## src/rtl/oddr_gearbox_tx.sv

```systemverilog
// Word-to-DDR-pair serializer feeding an ODDRXC: small FIFO in, two bits per CLK out, LSB pair first.
// Optional training-pattern injection is enabled by defining ODDR_GEARBOX_TRAIN_EN.
module oddr_gearbox_tx #(
    parameter int               WIDTH         = 8,
    parameter int               DEPTH         = 4,
    parameter logic             IDLE_DA       = 1'b0,
    parameter logic             IDLE_DB       = 1'b0,
    parameter logic [WIDTH-1:0] TRAIN_PATTERN = 8'hA5
) (
    input  logic                     CLK,
    input  logic                     RSTN,
    input  logic [WIDTH-1:0]         DIN,
    input  logic                     DIN_VALID,
`ifdef ODDR_GEARBOX_TRAIN_EN
    input  logic                     TRAIN,
`endif
    output logic                     DIN_READY,
    output logic                     DA,
    output logic                     DB,
    output logic                     TX_ACTIVE,
    output logic [$clog2(DEPTH):0]   LEVEL
);

    localparam int               AW         = $clog2(DEPTH);
    localparam int               BW         = $clog2(WIDTH / 2);
    localparam logic [BW-1:0]    LAST_BEAT  = BW'(WIDTH / 2 - 1);
    localparam logic [AW:0]      FULL_LEVEL = (AW + 1)'(DEPTH);

    typedef enum logic {S_IDLE, S_SHIFT} state_t;

    state_t             state_q, state_d;
    logic [BW-1:0]      beat_q, beat_d;
    logic [WIDTH-1:0]   shift_q, shift_d;
    logic               da_q, da_d, db_q, db_d, act_q, act_d;
    logic [AW-1:0]      wr_ptr_q, rd_ptr_q;
    logic [AW:0]        level_q;
    logic [WIDTH-1:0]   mem_q [DEPTH];

    logic               train_w, push, pop, boundary, load_train, load;
    logic [WIDTH-1:0]   word_w;

`ifdef ODDR_GEARBOX_TRAIN_EN
    assign train_w = TRAIN;
`else
    assign train_w = 1'b0;
`endif

    assign DIN_READY  = (level_q != FULL_LEVEL) && RSTN;
    assign push       = DIN_VALID && DIN_READY;
    // A word boundary is any idle cycle or the edge that closes the last beat.
    assign boundary   = (state_q == S_IDLE) || (beat_q == LAST_BEAT);
    assign load_train = boundary && train_w;
    assign pop        = boundary && !train_w && (level_q != '0);
    assign load       = load_train || pop;
    assign word_w     = load_train ? TRAIN_PATTERN : mem_q[rd_ptr_q];

    always_ff @(posedge CLK or negedge RSTN) begin
        if (!RSTN) begin
            state_q  <= S_IDLE;
            beat_q   <= '0;
            shift_q  <= '0;
            da_q     <= IDLE_DA;
            db_q     <= IDLE_DB;
            act_q    <= 1'b0;
            wr_ptr_q <= '0;
            rd_ptr_q <= '0;
            level_q  <= '0;
        end else begin
            state_q  <= state_d;
            beat_q   <= beat_d;
            shift_q  <= shift_d;
            da_q     <= da_d;
            db_q     <= db_d;
            act_q    <= act_d;
            wr_ptr_q <= wr_ptr_q + AW'(push);
            rd_ptr_q <= rd_ptr_q + AW'(pop);
            level_q  <= level_q + (AW + 1)'(push) - (AW + 1)'(pop);
        end
    end

    // Storage is data only; occupancy is tracked by the pointers and level.
    always_ff @(posedge CLK) begin
        if (push) begin
            mem_q[wr_ptr_q] <= DIN;
        end
    end

    always_comb begin
        state_d = state_q;
        beat_d  = beat_q;
        if (load) begin
            state_d = S_SHIFT;
            beat_d  = '0;
        end else if (boundary) begin
            state_d = S_IDLE;
            beat_d  = '0;
        end else begin
            beat_d  = beat_q + 1'b1;
        end
    end

    always_comb begin
        shift_d = shift_q;
        da_d    = IDLE_DA;
        db_d    = IDLE_DB;
        act_d   = 1'b0;
        if (load) begin
            da_d    = word_w[0];
            db_d    = word_w[1];
            shift_d = word_w >> 2;
            act_d   = 1'b1;
        end else if (!boundary) begin
            da_d    = shift_q[0];
            db_d    = shift_q[1];
            shift_d = shift_q >> 2;
            act_d   = 1'b1;
        end
    end

    assign DA        = da_q;
    assign DB        = db_q;
    assign TX_ACTIVE = act_q;
    assign LEVEL     = level_q;

endmodule

```

## config.mk

```make
export PLATFORM = ihp-sg13g2
export DESIGN_NAME = oddr_gearbox_tx
export DESIGN_NICKNAME = d
export VERILOG_FILES = /design/src/rtl/oddr_gearbox_tx.sv
export SDC_FILE = /design/constraint.sdc
export NUM_CORES = 1
export LEC_CHECK = 0
export BUFFER_PORTS_ARGS = -buffer_cell sg13g2_buf_4
export CAP_MARGIN = 20
export CORE_ASPECT_RATIO = 2
export CORE_UTILIZATION = 50
export DETAILED_ROUTE_END_ITERATION = 8
export PLACE_DENSITY = 0.72
export RECOVER_POWER = 25
export SYNTH_ARGS = -nofsm -noshare
export SYNTH_HDL_FRONTEND = slang
export SYNTH_SLANG_ARGS = --single-unit
```

## constraint.sdc

```tcl
create_clock -name CLK -period 1.1 [get_ports CLK]
set_clock_uncertainty 0.05 [all_clocks]
set_input_delay 0.165 -clock CLK [delete_from_list [all_inputs] [get_ports CLK]]
set_output_delay 0.165 -clock CLK [all_outputs]
set_load 0.01 [all_outputs]
```

## ihp-sg13g2_excerpts/config.mk

```make
# Excerpt of ihp-sg13g2/config.mk
# The design's config.mk overrides what is set with ?=.
export DONT_USE_CELLS += \
sg13g2_lgcp_1 \
sg13g2_sighold \
sg13g2_slgcp_1 \
sg13g2_dfrbp_2
export MIN_ROUTING_LAYER    ?= Metal2
export MAX_ROUTING_LAYER    ?= Metal5
```

## ihp-sg13g2_excerpts/tech.lef

```lef
# Excerpt of ihp-sg13g2/lef/sg13g2_tech.lef
LAYER Metal2
  TYPE ROUTING ;
  DIRECTION VERTICAL ;
  PITCH 0.48 ;
  WIDTH 0.20 ;
END Metal2
LAYER Metal3
  TYPE ROUTING ;
  DIRECTION HORIZONTAL ;
  PITCH 0.42 ;
  WIDTH 0.20 ;
END Metal3
LAYER Metal4
  TYPE ROUTING ;
  DIRECTION VERTICAL ;
  PITCH 0.48 ;
  WIDTH 0.20 ;
END Metal4
LAYER Metal5
  TYPE ROUTING ;
  DIRECTION HORIZONTAL ;
  PITCH 0.42 ;
  WIDTH 0.20 ;
END Metal5
# Excerpt of ihp-sg13g2/lef/sg13g2_stdcell.lef
SITE CoreSite
  CLASS CORE ;
  SIZE 0.48 BY 3.78 ;
END CoreSite
```

## ihp-sg13g2_excerpts/setRC.tcl

```tcl
# Excerpt of ihp-sg13g2/setRC.tcl
# kohm/um and pF/um, for estimates until the routed wires are extracted.
set_layer_rc -layer Metal2 -resistance 2.53519E-03 -capacitance 1.69121E-04
set_layer_rc -layer Metal3 -resistance 1.54329E-03 -capacitance 1.82832E-04
set_layer_rc -layer Metal4 -resistance 6.31424E-04 -capacitance 1.66454E-04
set_layer_rc -layer Metal5 -resistance 6.84051E-04 -capacitance 8.57431E-05
set_wire_rc -signal -resistance 2.07259E-03 -capacitance 1.73072E-04
set_wire_rc -clock -resistance 2.48603E-03 -capacitance 1.44812E-04
```

## ihp-sg13g2_excerpts/cells.lib

```liberty
/* An excerpt, not the whole library; the values are those that the flow read. It holds, for a
   selection of cell families, the type with the most instances after synthesis of the first run. It
   also covers part of the worst setup path after layout of the first run. Some of that path's arcs
   have their delay table, with only the index points near the path's slews and loads. Where several
   tables fit an arc's edges, the slowest sets its delay; tables that set no delay on this path are
   left out. The other tables are samples, cut to their first index points. Other cells, attributes
   and tables are omitted. */
/* ihp-sg13g2/lib/sg13g2_stdcell_typ_1p20V_25C.lib */
library (sg13g2_stdcell_typ_1p20V_25C) {
  delay_model : table_lookup;
  capacitive_load_unit (1,pf);
  leakage_power_unit : "1pW";
  time_unit : "1ns";
  voltage_unit : "1V";
  nom_temperature : 25;
  nom_voltage : 1.2;
  operating_conditions (sg13g2_stdcell_typ_1p20V_25C) {
    process : 1;
    temperature : 25;
    voltage : 1.2;
  }
  power_lut_template (POWER_7x7ds1) {
    variable_1 : input_transition_time;
    variable_2 : total_output_net_capacitance;
  }
  lu_table_template (TIMING_DELAY_7x7ds1) {
    variable_1 : input_net_transition;
    variable_2 : total_output_net_capacitance;
  }
  power_lut_template (passive_POWER_7x1ds1) {
    variable_1 : input_transition_time;
  }
  cell (sg13g2_a21oi_1) {
    area : 9.072;
    cell_leakage_power : 114.477;
    pin (Y) {
      direction : "output";
      function : "!((A1*A2)+B1)";
      timing () {
        related_pin : "B1";
        timing_sense : negative_unate;
        timing_type : combinational;
        when : "(A1 * !A2)";
        cell_rise (TIMING_DELAY_7x7ds1) {
          index_1 ("0.0966, 0.174");
          index_2 ("0.001, 0.0234");
          values ( \
            "0.0714742, 0.213119", \
            "0.0880628, 0.246723" \
          );
        }
      }
    }
    pin (A1) {
      direction : "input";
      capacitance : 0.00301392;
    }
    pin (A2) {
      direction : "input";
      capacitance : 0.00304949;
    }
    pin (B1) {
      direction : "input";
      capacitance : 0.00287829;
    }
  }
  cell (sg13g2_buf_1) {
    area : 7.2576;
    pin (X) {
      direction : "output";
      function : "A";
      timing () {
        related_pin : "A";
        timing_sense : positive_unate;
        timing_type : combinational;
        cell_fall (TIMING_DELAY_7x7ds1) {
          index_1 ("0.0186, 0.0966");
          index_2 ("0.0234, 0.039");
          values ( \
            "0.107891, 0.142774", \
            "0.142136, 0.177085" \
          );
        }
      }
    }
    pin (A) {
      direction : "input";
      capacitance : 0.00226339;
    }
  }
  cell (sg13g2_dfrbpq_1) {
    area : 48.9888;
    cell_leakage_power : 510.516;
    pin (Q) {
      direction : "output";
      function : "IQ";
      timing () {
        related_pin : "CLK";
        timing_sense : non_unate;
        timing_type : rising_edge;
        cell_rise (TIMING_DELAY_7x7ds1) {
          index_1 ("0.0186, 0.0966");
          index_2 ("0.001, 0.0234");
          values ( \
            "0.156312, 0.221556", \
            "0.193883, 0.259702" \
          );
        }
      }
    }
    pin (CLK) {
      direction : "input";
      capacitance : 0.00276968;
      internal_power () {
        rise_power (passive_POWER_7x1ds1) {
          index_1 ("0.0186, 0.0966, 0.174");
          values ( \
            "0.0110468, 0.0106605, 0.0106869" \
          );
        }
      }
    }
    pin (D) {
      direction : "input";
      capacitance : 0.00141962;
    }
    pin (RESET_B) {
      direction : "input";
      capacitance : 0.00508666;
    }
    ff (IQ,IQN) {
      clear : "RESET_B'";
      clocked_on : "CLK";
      next_state : "D";
    }
  }
  cell (sg13g2_mux2_1) {
    area : 18.144;
    cell_leakage_power : 246.339;
    pin (X) {
      direction : "output";
      function : "(!S*A0)+(S*A1)";
      internal_power () {
        related_pin : "S";
        rise_power (POWER_7x7ds1) {
          index_1 ("0.0186, 0.0966");
          index_2 ("0.001, 0.0234, 0.039");
          values ( \
            "0.00907677, 0.00945737, 0.00948487", \
            "0.00898543, 0.00934673, 0.00940513" \
          );
        }
      }
    }
    pin (A0) {
      direction : "input";
      capacitance : 0.00278055;
    }
    pin (A1) {
      direction : "input";
      capacitance : 0.00288461;
    }
    pin (S) {
      direction : "input";
      capacitance : 0.00505031;
    }
  }
  cell (sg13g2_nand2_1) {
    area : 7.2576;
    cell_leakage_power : 81.2456;
    pin (Y) {
      direction : "output";
      function : "!(A*B)";
    }
    pin (A) {
      direction : "input";
      capacitance : 0.00288593;
    }
    pin (B) {
      direction : "input";
      capacitance : 0.00297812;
    }
  }
  cell (sg13g2_nand2_2) {
    area : 10.8864;
    pin (Y) {
      direction : "output";
      function : "!(A*B)";
      timing () {
        related_pin : "A";
        timing_sense : negative_unate;
        timing_type : combinational;
        cell_fall (TIMING_DELAY_7x7ds1) {
          index_1 ("0.0186, 0.0966");
          index_2 ("0.001, 0.0468");
          values ( \
            "0.027759, 0.128487", \
            "0.0486642, 0.169885" \
          );
        }
      }
    }
    pin (A) {
      direction : "input";
      capacitance : 0.00559162;
    }
    pin (B) {
      direction : "input";
      capacitance : 0.00571313;
    }
  }
}
```

* After elaboration in Yosys (flattened, before gate mapping) *
Memory sizes are Yosys's and may differ from the RTL's.
Index checks and enable logic that the tools add are counted.

operators by class
  $add $sub $neg = 5
  equality and inequality tests = 3
  muxes and demuxes = 14
  bitwise operators = 1
  reduce and logical (&&, ||, !) cells = 6

operator list
  operator                                      count
  2-to-1 mux 8 bit                              2
  2-to-1 mux 1 bit                              10
  adder 2 x 1 -> 2 bit                          2
  2-to-1 mux 2 bit                              2
  adder 3 x 1 -> 3 bit                          1
  logical AND 1 bit                             3
  != test 3 bit (second input constant)         1
  nonzero test 3 bit                            1
  subtractor 3 x 1 -> 3 bit                     1
  adder 2 x 1 -> 2 bit (second input constant)  1
  equality test 2 bit (second input constant)   1
  != test 2 bit (second input constant)         1
  nonzero test 2 bit                            1
  logical OR 1 bit                              1
  NOT 1 bit                                     1

storage, ports and cells
  register bits = 21
  memory bits (writable) = 32
  input port bits = 11
  output and inout port bits = 7
  logic and storage cells = 39
  memories kept = 1

memory list
  memory  words  bits a word  read ports  clocked after Yosys merged registers in  write ports  RTL line  text
  mem_q   4      8            1           0                                        1            37        logic [WIDTH-1:0] mem_q [DEPTH];

* Logic depth before layout (Yosys ltp) *
Gate-level depths: netlist of the first run.

  depth in word-level cells = 5
  gate-level depth with buffers = 5
  mapped depth without buffers = 4

* Worst setup path before layout of the first run *
OpenSTA, ideal clock, no wires.

  kind = reg-to-reg
  start = register level_q[1] (netlist: LEVEL[1])
  end = memory mem_q[3][0]
  setup time = 122 ps
  arrival time = 860 ps
  required time = 928 ps
  slack = 68 ps
  stages on the path, launching flop included = 6
  buffers on the path = 1
  clock period less this slack = 1032 ps
  path through = dfrbpq_1 > nor2_2 > a21oi_2 > and3_1 > buf_8 > mux2_1

between the ends
  longest elaborated chain between the ends = 5

RTL lines
  item                                    RTL line  text
  from (decl)                             36        logic [AW:0] level_q;
  from (signal assigned)                  77        level_q <= level_q + (AW + 1)'(push) - (AW + 1)'(pop);
  != test 3 bit                           48        assign DIN_READY = (level_q != FULL_LEVEL) && RSTN;
  logical AND 1 bit                       48
  logical AND 1 bit                       49        assign push = DIN_VALID && DIN_READY;
  2-to-1 mux 1 bit                        83        if (push) begin
  2-to-1 mux 1 bit (implied by the code)  84        mem_q[wr_ptr_q] <= DIN;
  to (decl)                               37

Every way passes these cells.

* Final worst setup path of the first run *
  start = register beat_q[1]
  end = register shift_q[2]

between the ends
  longest elaborated chain between the ends = 4
  elaborated cells between the ends (all ways) = 5
  classes of those cells = eq/ne (2); mux (1); reduce/logical (2)

RTL lines
  item                                                                RTL line  text
  from (decl)                                                         32        logic [BW-1:0] beat_q, beat_d;
  from (signal assigned)                                              70        beat_q <= beat_d;
  equality test 2 bit (*)                                             51        assign boundary = (state_q == S_IDLE) || (beat_q == LAST_BEAT);
  logical OR 1 bit (*)                                                51
  logical AND 1 bit                                                   53        assign pop = boundary && !train_w && (level_q != '0);
  != test 2 bit (no source line) or 2-to-1 mux 8 bit (tied branches)  -
  to (signal assigned)                                                71        shift_q <= shift_d;
  to (decl)                                                           33        logic [WIDTH-1:0] shift_q, shift_d;

Mark *: on every way between the ends. The rest lies on a longest branch, timed or not.
A chain may end at the register's enable or synchronous reset.

* Cells and area after synthesis of the first run, for the excerpt's cell types *
cells by type
  cell                           count  area of all instances (um^2)
  dfrbpq_1                       51     2498.4
  mux2_1                         36     653.2
  nand2_1                        14     101.6
  a21oi_1                        9      81.6
  nand2_2                        3      32.7
  buf_1                          1      7.3
  types not in the excerpt (21)  56     823.6
  all cells                      170    4198.4

* Worst setup path after layout of the first run, arc by arc *
Loads are pin plus wire capacitance. Wire resistance can move a delay away from a plain table lookup.

start of the path
  kind = reg-to-reg
  clock arrival at the launching flip-flop = 0.2247 ns

arcs
  cell      arc       edge in and out  input wire delay (ns)  input slew (ns)  fanout  load capacitance (pF)  arc delay (ns)  output arrival (ns)
  dfrbpq_1  CLK to Q  rise to rise     0.0000                 0.0469           2       0.0155                 0.2122          0.4369
  nand2_2   A to Y    rise to fall     0.0002                 0.0712           6       0.0309                 0.1161          0.5532
  and2_1    B to X    fall to fall     0.0006                 0.1075           5       0.0279                 0.1682          0.7220
  buf_1     A to X    fall to fall     0.0002                 0.0933           8       0.0325                 0.1608          0.8830
  a21oi_1   B1 to Y   fall to rise     0.0001                 0.1064           1       0.0086                 0.1222          1.0054
  a22oi_1   B2 to Y   rise to fall     0.0001                 0.1047           1       0.0044                 0.0784          1.0838

at the end point
  arrival time = 1.0839 ns
  required time = 1.1539 ns
  slack = 0.0700 ns

==> metrics.md, run 1 <==
| Metric | Value |
|---|---|
| Mean routed wirelength per cell | `26.5 µm` |
| Port buffer count | `17` |
| Metal4 wire len | `400 µm` |
| GRT overflow | `0` |
| Seq/Total Area, Yosys | `just under 60%` |
| Crit Path Max Fanout | `8` |
| P_int | `roughly 5.1 mW` |
| Worst-path cell with the longest stage delay | `dfrbpq_1` |
| Final Hold Fails | `0` |
| Die height | `between 150 and 200 µm` |
| Gr usage total | `~6%` |
| Iter 0 DRT Violations | `approximately 70` |
| Synth top area share | `between 50% and 60%` |
| Status | `complete, no violations` |
| Cells after Synth | `170` |
| Rel. slew slack | `around 90%` |
| Final core utilization | `60.9%` |
| Vias in the first global route | `about 1.6k` |
| Clock Latency Late Sink | `0.23 ns` |
| Slew Viols, Final | `0` |
| Routability congestion estimate | `approximately 0.45` |
| Syn-to-layout area delta | `16.3%` |
| Rows | `33` |
| Cts hold-fix bufs | `0` |
| Clk root buf | `buf_4` |
| First-pass GRT wire length | `10400 µm` |
| Switching Fraction | `between 20% and 30%` |
| Syn Area/Cell | `roughly 25 µm²` |
| Worst setup SP type | `flop` |
| Drc violations | `0` |
| Reg-to-reg critical path startpoint | `beat_q[1]$_DFF_PN0_` |
| Post-Syn Area | `about 4200 µm²` |
| CP endpoint kind | `flop` |
| CTS Sinks | `a little over 50` |
| Clock network fraction of design power | `a little over a tenth` |
| #FFs+latches synth | `51` |
| Seq. cell area | `between 2000 and 3000 µm²` |
| Final setup fails | `0` |
| Vias | `around 1.5k` |
| Gate power share | `between 20% and 30%` |
| Worst path cell trace | `nand2_2, and2_1, buf_1, a21oi_1, a22oi_1` |
| Final nets | `~250` |
| First drt pass iteration count | `4` |
| Crit-path leading delay family | `simple AND/OR/NAND/NOR gates` |
| Fin crit share | `a little over nine tenths` |
| Finished Layout Cells | `between 200 and 250` |
| Yosys top cell by area | `dfrbpq_1` |
| Share of layout cells above drive strength 1 | `15.0%` |
| Final Critical Period | `roughly 1 ns` |
| Multi-input gate area | `around 1600 µm²` |
| Vias per inst | `about 6.2` |
| CP bufs+invs | `1` |
| Seq pwr share | `62.0%` |
| Largest cells by area after synthesis | `dfrbpq_1 (60%), mux2_1 (16%), mux4_1 (7.3%)` |
| N_taps | `0` |
| Pre-CTS setup slack | `about 0.03 ns` |
| Clk buf depth | `2` |
| Crit path from | `beat_q[1]$_DFF_PN0_` |
| Hold Crit Class | `input port to flop` |
| CTS tree | `done` |
| H-tree depth | `3` |
| CP arrival | `~1.1 ns` |
| Max-Cap Viols | `0` |
| Initial Utilization | `between 50% and 60%` |
| Worst EP required | `roughly 1.2 ns` |
| Hold Startpoint | `DIN[6]` |
| Die area | `16400 µm²` |
| DP Cell Count | `224` |
| Metal2 wire length | `3680 µm` |
| Initial antenna violation count | `0` |
| Final WL | `around 6400 µm` |
| P_sw | `approximately 1.5 mW` |
| Leakage power | `roughly 220 nW` |
| Most used DFF post-synth | `dfrbpq_1` |
| Core area | `8020 µm²` |
| Synth warn | `1` |
| Die width | `99.8 µm` |
| Final WS setup | `around 0.07 ns` |
| Post-synth cell types | `27` |
| Reg clk slew, reported paths | `0.05 ns` |
| Largest net degree at the start of global routing | `9` |
| CP peak stage delay | `0.21 ns` |
| Slew @ Worst Pin | `about 0.24 ns` |
| WHS | `0.0861 ns` |
| Cell area power density | `1350 nW/µm²` |
| N_diodes | `0` |
| Max Freq | `between 900 and 1000 MHz` |
| HPWL after DPL | `~4800 µm` |
| Filler Cell Count | `410` |
| Max-fanout violation count | `0` |
| Ports | `18` |
| Metal3 wire length | `~2300 µm` |
| Maximum vdd ir drop | `11300 µV` |
| WS Path Type | `flop to flop` |
| Num CTS Buffers | `9` |
| Fin Setup TNS | `0 ns` |
| Final ANT Viol Nets | `0` |
==> registers in the layout (all words and copies together), names as in the netlist <==
| register | flops |
|---|---|
| DA | 1 |
| state_q | 1 |
| rd_ptr_q | 2 |
| wr_ptr_q | 2 |
| mem_q | 32 |
| DB | 1 |
| beat_q | 2 |
| shift_q | 6 |
| LEVEL | 3 |
| TX_ACTIVE | 1 |
==> worst reg2reg max path, stage delays in order (launching register included) <==
cell	delay [ns]
dfrbpq_1	0.21
nand2_2	0.12
and2_1	0.17
buf_1	0.16
a21oi_1	0.12
a22oi_1	0.08
==> area by class of cell <==
type                       count  share of cell area, %
inverter                       9                   1.00
tie                           32                   4.76
timing repair buffer          31                   7.80
clock inverter                 5                  0.557
multi-input combinational    103                   32.0
sequential                    51                   51.2
clock buffer                   9                   2.68
==> stage by stage <==
step / power (mW) / area [µm²]
2_1_floorplan: 5.36 / 4420
3_3_place_gp: 5.81 / 4700
3_5_place_dp: 5.90 / 4700
4_1_cts: 6.61 / 4860
5_1_grt: 6.94 / 4880
6_report: 6.57 / 4880
==> cells in the mapped netlist (4+ instances only) <==
cell	number
o21ai_1	5
a21oi_1	9
buf_4	4
mux2_1	36
nand2_1	14
mux4_1	8
dfrbpq_1	51
inv_1	9
a22oi_1	4
==> power groups by stage <==
| stage | registers (mW) | logic (mW) | clock network [mW] |
|---|---|---|---|
| finish | 4.07 | 1.80 | 0.702 |
| floorplan | 3.98 | 1.39 | 0 |
| global placement | 4.08 | 1.73 | 0 |
| global route | 4.16 | 1.99 | 0.797 |
| CTS | 4.08 | 1.80 | 0.726 |
| detailed placement | 4.11 | 1.78 | 0 |
==> placed cells by master (no fill, tap or decap), types with 4 or more instances in the layout <==
cell and instances:
mux2_1 36, a21oi_1 8, inv_1 14, buf_4 24, dfrbpq_1 49, mux4_1 8, a22oi_1 4, buf_1 12
tiehi 32, o21ai_1 5, nand2_1 14
==> worst paths after layout <==
| kind | slack, ns | cells past startpoint | end |
|---|---|---|---|
| min in group asynchronous | 0.23 | 1 | LEVEL[1]$_DFF_PN0_ |
| max in group asynchronous | 0.21 | 3 | wr_ptr_q[0]$_DFF_PN0_ |
| min | 0.09 | 2 | mem_q[2][6]$_DFFE_PP_ |
| max | 0.07 | 5 | shift_q[2]$_DFFE_PN0P_ |
| max reg2reg | 0.07 | 5 | shift_q[2]$_DFFE_PN0P_ |
| min reg2reg | 0.26 | 2 | DB$_DFF_PN0_ |
==> cell families (layout without fill, tap and decap cells) <==
kind of cell	Yosys count	count (layout)	synth area share, %
flops	51	51	59.5
buf+inv	15	54	3.28
mux	44	44	22.8
xor+xnor	6	6	2.07
other cells	1	32	0.173
simple gates	32	32	7.09
compound gates	21	21	5.05
==> per-layer routing <==
| metal | vias up | global-route usage [%] | share of wire [%] |
|---|---|---|---|
| Metal1 | 761 | - | - |
| Metal2 | 672 | 18.0 | 58 |
| Metal3 | 58 | 7.52 | 36 |
| Metal4 | 0 | 0.117 | 6.3 |
| Metal5 | - | 0 | 0 |
==> timing repair <==
| action | 4_1_cts | 5_1_grt |
|---|---|---|
| resized for setup | 0 | 5 |
| setup buffers | 0 | 2 |
| endpoints found under the setup margin | 0 | 39 |
No activity file was read; power rests on OpenSTA's default activity.
==> run 2, diff against run 1 <==
--- a/constraint.sdc
+++ b/constraint.sdc
@@ -3,3 +3,3 @@
 set_input_delay 0.165 -clock CLK [delete_from_list [all_inputs] [get_ports CLK]]
 set_output_delay 0.165 -clock CLK [all_outputs]
-set_load 0.01 [all_outputs]
+set_load 0.05 [all_outputs]
==> metrics.md, run 2 (same netlist as run 1, synthesis figures left out) <==
| Metric | Value |
|---|---|
| CTS Sinks | `between 50 and 60` |
| Die area | `roughly 16000 µm²` |
| Maximum vdd ir drop | `between 15000 and 20000 µV` |
| Final WL | `approximately 6400 µm` |
| N_taps | `0` |
| Largest net degree at the start of global routing | `9` |
| H-tree depth | `3` |
| Metal3 wire length | `between 2000 and 2500 µm` |
| Tot Pwr | `between 6 and 7 mW` |
| Vias | `between 1k and 1.5k` |
| Rows | `33` |
| Clk buf depth | `2` |
| Iter 0 DRT Violations | `slightly above 90` |
| Slew @ Worst Pin | `0.228 ns` |
| Metal2 wire length | `about 4000 µm` |
| Cell area power density | `around 1400 nW/µm²` |
| DP Cell Count | `between 200 and 250` |
| Final Critical Period | `between 1 and 1.5 ns` |
| Clk root buf | `buf_4` |
| Max-Cap Viols | `0` |
| Final setup fails | `0` |
| Mean routed wirelength per cell | `between 20 and 30 µm` |
| Status | `complete, no violations` |
| Core area | `approximately 8000 µm²` |
| Share of layout cells above drive strength 1 | `between 15 and 20%` |
| Most frequent cells in the layout | `dfrbpq_1 (49), mux2_1 (36), tiehi (32)` |
| Initial antenna violation count | `0` |
| First drt pass iteration count | `4` |
| Reg clk slew, reported paths | `0.05 ns` |
| N_diodes | `0` |
| Gr usage total | `around 6%` |
| Drc violations | `0` |
| R2R Setup Slk | `~0.057 ns` |
| Worst EP required | `about 1.2 ns` |
| First-pass GRT wire length | `between 10000 and 15000 µm` |
| R2r endpoint | `mem_q[3][5]$_DFFE_PP_` |
| Flip-flop count of the largest register after layout | `32` |
| WS Path Type | `flop to flop` |
| Metal4 wire len | `approximately 210 µm` |
| Crit Path Max Fanout | `8` |
| WHS | `between 0.08 and 0.09 ns` |
| Cts hold-fix bufs | `0` |
| CP arrival | `between 1 and 1.5 ns` |
| Worst setup SP type | `flop` |
| Max Freq | `959 MHz` |
| Vias per inst | `between 6 and 7` |
| CP endpoint kind | `flop` |
| RSZ-0062 raised after global routing | `false` |
| Clock Latency Late Sink | `about 0.23 ns` |
| Hold Crit Class | `input port to asynchronous set/reset pin` |
| GRT overflow | `0` |
| Rel. slew slack | `90.9%` |
| Final WS setup | `roughly 0.057 ns` |
| Num CTS Buffers | `9` |
| Initial Utilization | `52.3%` |
| Final ANT Viol Nets | `0` |
| Die width | `approximately 100 µm` |
| Pre-CTS setup slack | `0.0138 ns` |
| Syn-to-layout area delta | `16.2%` |
| Final nets | `250` |
| CTS tree | `done` |
| Die height | `around 160 µm` |
| Fin crit share | `around 95%` |
| Leakage power | `between 200 and 250 nW` |
| Fin Setup TNS | `0 ns` |
| Port buffer count | `17` |
| Vias in the first global route | `approximately 1.6k` |
| Routability congestion estimate | `roughly 0.45` |
| Biggest register | `mem_q` |
| Finished Layout Cells | `242` |
| Ports | `18` |
| Final Hold Fails | `0` |
| Worst r2r path cells | `5` |
| HPWL after DPL | `between 4000 and 5000 µm` |
| Slew Viols, Final | `0` |
| Most common cell after layout, fill and taps aside | `dfrbpq_1` |
| Max-fanout violation count | `0` |
| Reg-to-reg critical path startpoint | `LEVEL[0]$_DFF_PN0_` |
## run 2: timing repair
item,4_1_cts,5_1_grt
endpoints found under the setup margin,0,33
resized for setup,0,3
setup buffers,0,3
## run 2: critical path, cell delays in order, from the launching register on
cell and delay (ns):
dfrbpq_2 0.23, nor2_2 0.07, a21oi_2 0.13, and3_1 0.18, buf_8 0.10, mux2_1 0.16
## run 2: metrics by stage
step / util, % / cell area [µm²]
2_1_floorplan: - / 4430
3_3_place_gp: 58.7 / 4710
3_5_place_dp: 58.7 / 4710
4_1_cts: 60.6 / 4860
5_1_grt: 60.8 / 4880
6_report: 60.8 / 4880
## run 2: layout make-up
cell class                 instances  area, µm²
clock inverter                     5       27.2
timing repair buffer              33        379
tie                               32        232
sequential                        51       2500
inverter                           9       49.0
fill                             407       3140
clock buffer                       9        131
multi-input combinational        103       1560
## run 2: how the worst max path moves through the flow
stage / from / end / slack [ns] / cells past startpoint
2_1_floorplan: LEVEL[2]$_DFF_PN0_ / mem_q[2][0]$_DFFE_PP_ / 0.03 / 4
3_3_place_gp: RSTN / wr_ptr_q[1]$_DFF_PN0_ / 0.04 / 4
3_5_place_dp: RSTN / wr_ptr_q[1]$_DFF_PN0_ / 0.01 / 4
4_1_cts: LEVEL[0]$_DFF_PN0_ / mem_q[1][4]$_DFFE_PP_ / 0.02 / 5
5_1_grt: LEVEL[0]$_DFF_PN0_ / shift_q[5]$_DFFE_PN0P_ / 0.004 / 5
6_report: LEVEL[0]$_DFF_PN0_ / mem_q[3][5]$_DFFE_PP_ / 0.06 / 5
## run 2: per-layer routing
layer	share of wire, %	track usage (%)	vias to the layer above
Metal1	-	-	764
Metal2	61	17.4	661
Metal3	35	7.50	32
Metal4	3.3	0.204	0
Metal5	0	0	-
## run 2: power breakdown
| part | total [mW] | switching, mW | internal [mW] |
|---|---|---|---|
| clock network | 0.706 | 0.391 | 0.315 |
| registers | 4.08 | 0.374 | 3.70 |
| logic | 1.91 | 0.840 | 1.07 |
==> run 3, diff against run 2 <==
CTS_BUF_LIST = sg13g2_buf_16   (was not set)
CTS_CLUSTER_SIZE = 8   (was not set)
clock period = 1.19 ns   (was 1.1 ns; I/O delays follow)
==> metrics.md, run 3 (same netlist as run 1, synthesis figures left out) <==
| Metric | Value |
|---|---|
| Hold Crit Class | `input port to flop` |
| Most frequent cells in the layout | `dfrbpq_1 (49), mux2_1 (36), tiehi (32)` |
| Crit Path Max Fanout | `7` |
| HPWL after DPL | `roughly 5100 µm` |
| Port buffer count | `17` |
| Fin Setup TNS | `0 ns` |
| Mean routed wirelength per cell | `approximately 27 µm` |
| Slew Viols, Final | `0` |
| CTS Sinks | `a little over 50` |
| H-tree depth | `3` |
| Max-Cap Viols | `0` |
| Final WS setup | `0.0879 ns` |
| Leakage power | `between 200 and 250 nW` |
| Flip-flop count of the largest register after layout | `32` |
| Worst setup SP type | `flop` |
| Finished Layout Cells | `roughly 240` |
| Iter 0 DRT Violations | `84` |
| Fin crit share | `around 93%` |
| Worst EP required | `~1.2 ns` |
| Reg clk slew, reported paths | `0.02 ns` |
| Gr usage total | `about 6.1%` |
| Num CTS Buffers | `9` |
| CP endpoint kind | `flop` |
| DP Cell Count | `approximately 220` |
| N_taps | `0` |
| Clk root buf | `buf_16` |
| Final ANT Viol Nets | `0` |
| Die height | `roughly 160 µm` |
| Routability congestion estimate | `approximately 0.47` |
| Dpl cell area | `4680 µm²` |
| Rows | `33` |
| Status | `complete, no violations` |
| Pre-CTS setup slack | `between 0.03 and 0.04 ns` |
| N_diodes | `0` |
| Cts hold-fix bufs | `0` |
| WS Path Type | `flop to flop` |
| WHS | `approximately 0.17 ns` |
| Final nets | `between 200 and 250` |
| Vias | `~1.5k` |
| Finished layout cell area | `approximately 5000 µm²` |
| First drt pass iteration count | `4` |
| Final Critical Period | `1.10 ns` |
| CP arrival | `around 1.1 ns` |
| GRT overflow | `0` |
| Syn-to-layout area delta | `21.5%` |
| Die width | `approximately 100 µm` |
| Biggest register | `mem_q` |
| Max-fanout violation count | `0` |
| Die area | `between 15000 and 20000 µm²` |
| Vias in the first global route | `between 1.5k and 2k` |
| Final core utilization | `63.6%` |
| Vias per inst | `~6.1` |
| Cell area power density | `between 1000 and 1500 nW/µm²` |
| Maximum vdd ir drop | `roughly 13000 µV` |
| Slew @ Worst Pin | `between 0.2 and 0.3 ns` |
| Core area | `approximately 8000 µm²` |
| Initial Utilization | `approximately 52%` |
| Final WL | `roughly 6500 µm` |
| First-pass GRT wire length | `just over 10000 µm` |
| RSZ-0062 raised after global routing | `false` |
| Initial antenna violation count | `0` |
| Drc violations | `0` |
| Rel. slew slack | `about nine tenths` |
| Most common cell after layout, fill and taps aside | `dfrbpq_1` |
| Tot Pwr | `between 7 and 8 mW` |
| Postcts setup bufs | `0` |
| Ports | `18` |
| CTS tree | `done` |
| Share of layout cells above drive strength 1 | `15.1%` |
| Final setup fails | `0` |
| Max Freq | `907 MHz` |
| Clock Latency Late Sink | `0.16 ns` |
| Largest net degree at the start of global routing | `9` |
| Final Hold Fails | `0` |
| Clk buf depth | `2` |
[run 3: path summary, 6_finish.rpt]
| check | startpoint | endpoint | slack [ns] | cells past startpoint |
|---|---|---|---|---|
| min | DIN[1] | mem_q[2][1]$_DFFE_PP_ | 0.17 | 2 |
| max | LEVEL[1]$_DFF_PN0_ | mem_q[3][7]$_DFFE_PP_ | 0.09 | 5 |
| min in group asynchronous | RSTN | LEVEL[1]$_DFF_PN0_ | 0.47 | 2 |
| max reg2reg | LEVEL[1]$_DFF_PN0_ | mem_q[3][7]$_DFFE_PP_ | 0.09 | 5 |
| min reg2reg | beat_q[0]$_DFF_PN0_ | beat_q[0]$_DFF_PN0_ | 0.23 | 1 |
| max in group asynchronous | RSTN | rd_ptr_q[0]$_DFF_PN0_ | 0.35 | 3 |
[run 3: cell type report]
type                       instances  area, µm²
clock buffer                       9        408
clock inverter                     7       38.1
fill                             389       2920
inverter                           9       49.0
multi-input combinational        103       1550
sequential                        51       2500
tie                               32        232
timing repair buffer              28        318
[run 3: critical path, stage by stage (launching register included)]
cell and delay [ns]:
dfrbpq_2 0.23, nor2_2 0.08, a21oi_2 0.15, and3_1 0.17, buf_2 0.12, mux2_1 0.17
[run 3: timing repair]
item | in CTS | in global routing
resized for setup | 0 | 1
setup endpoints to repair | 0 | 18
endpoints found under the hold margin | 0 | 0
[run 3: power by group]
group,total (mW),internal (mW),switching (mW)
clock network,1.61,1.12,0.494
logic,1.68,0.948,0.733
registers,3.79,3.44,0.350
[run 3: layer usage]
layer / wire (µm) / track usage (%)
Metal5: 0 / 0
Metal4: 348 / 0.730
Metal3: 2280 / 7.77
Metal2: 3840 / 16.9
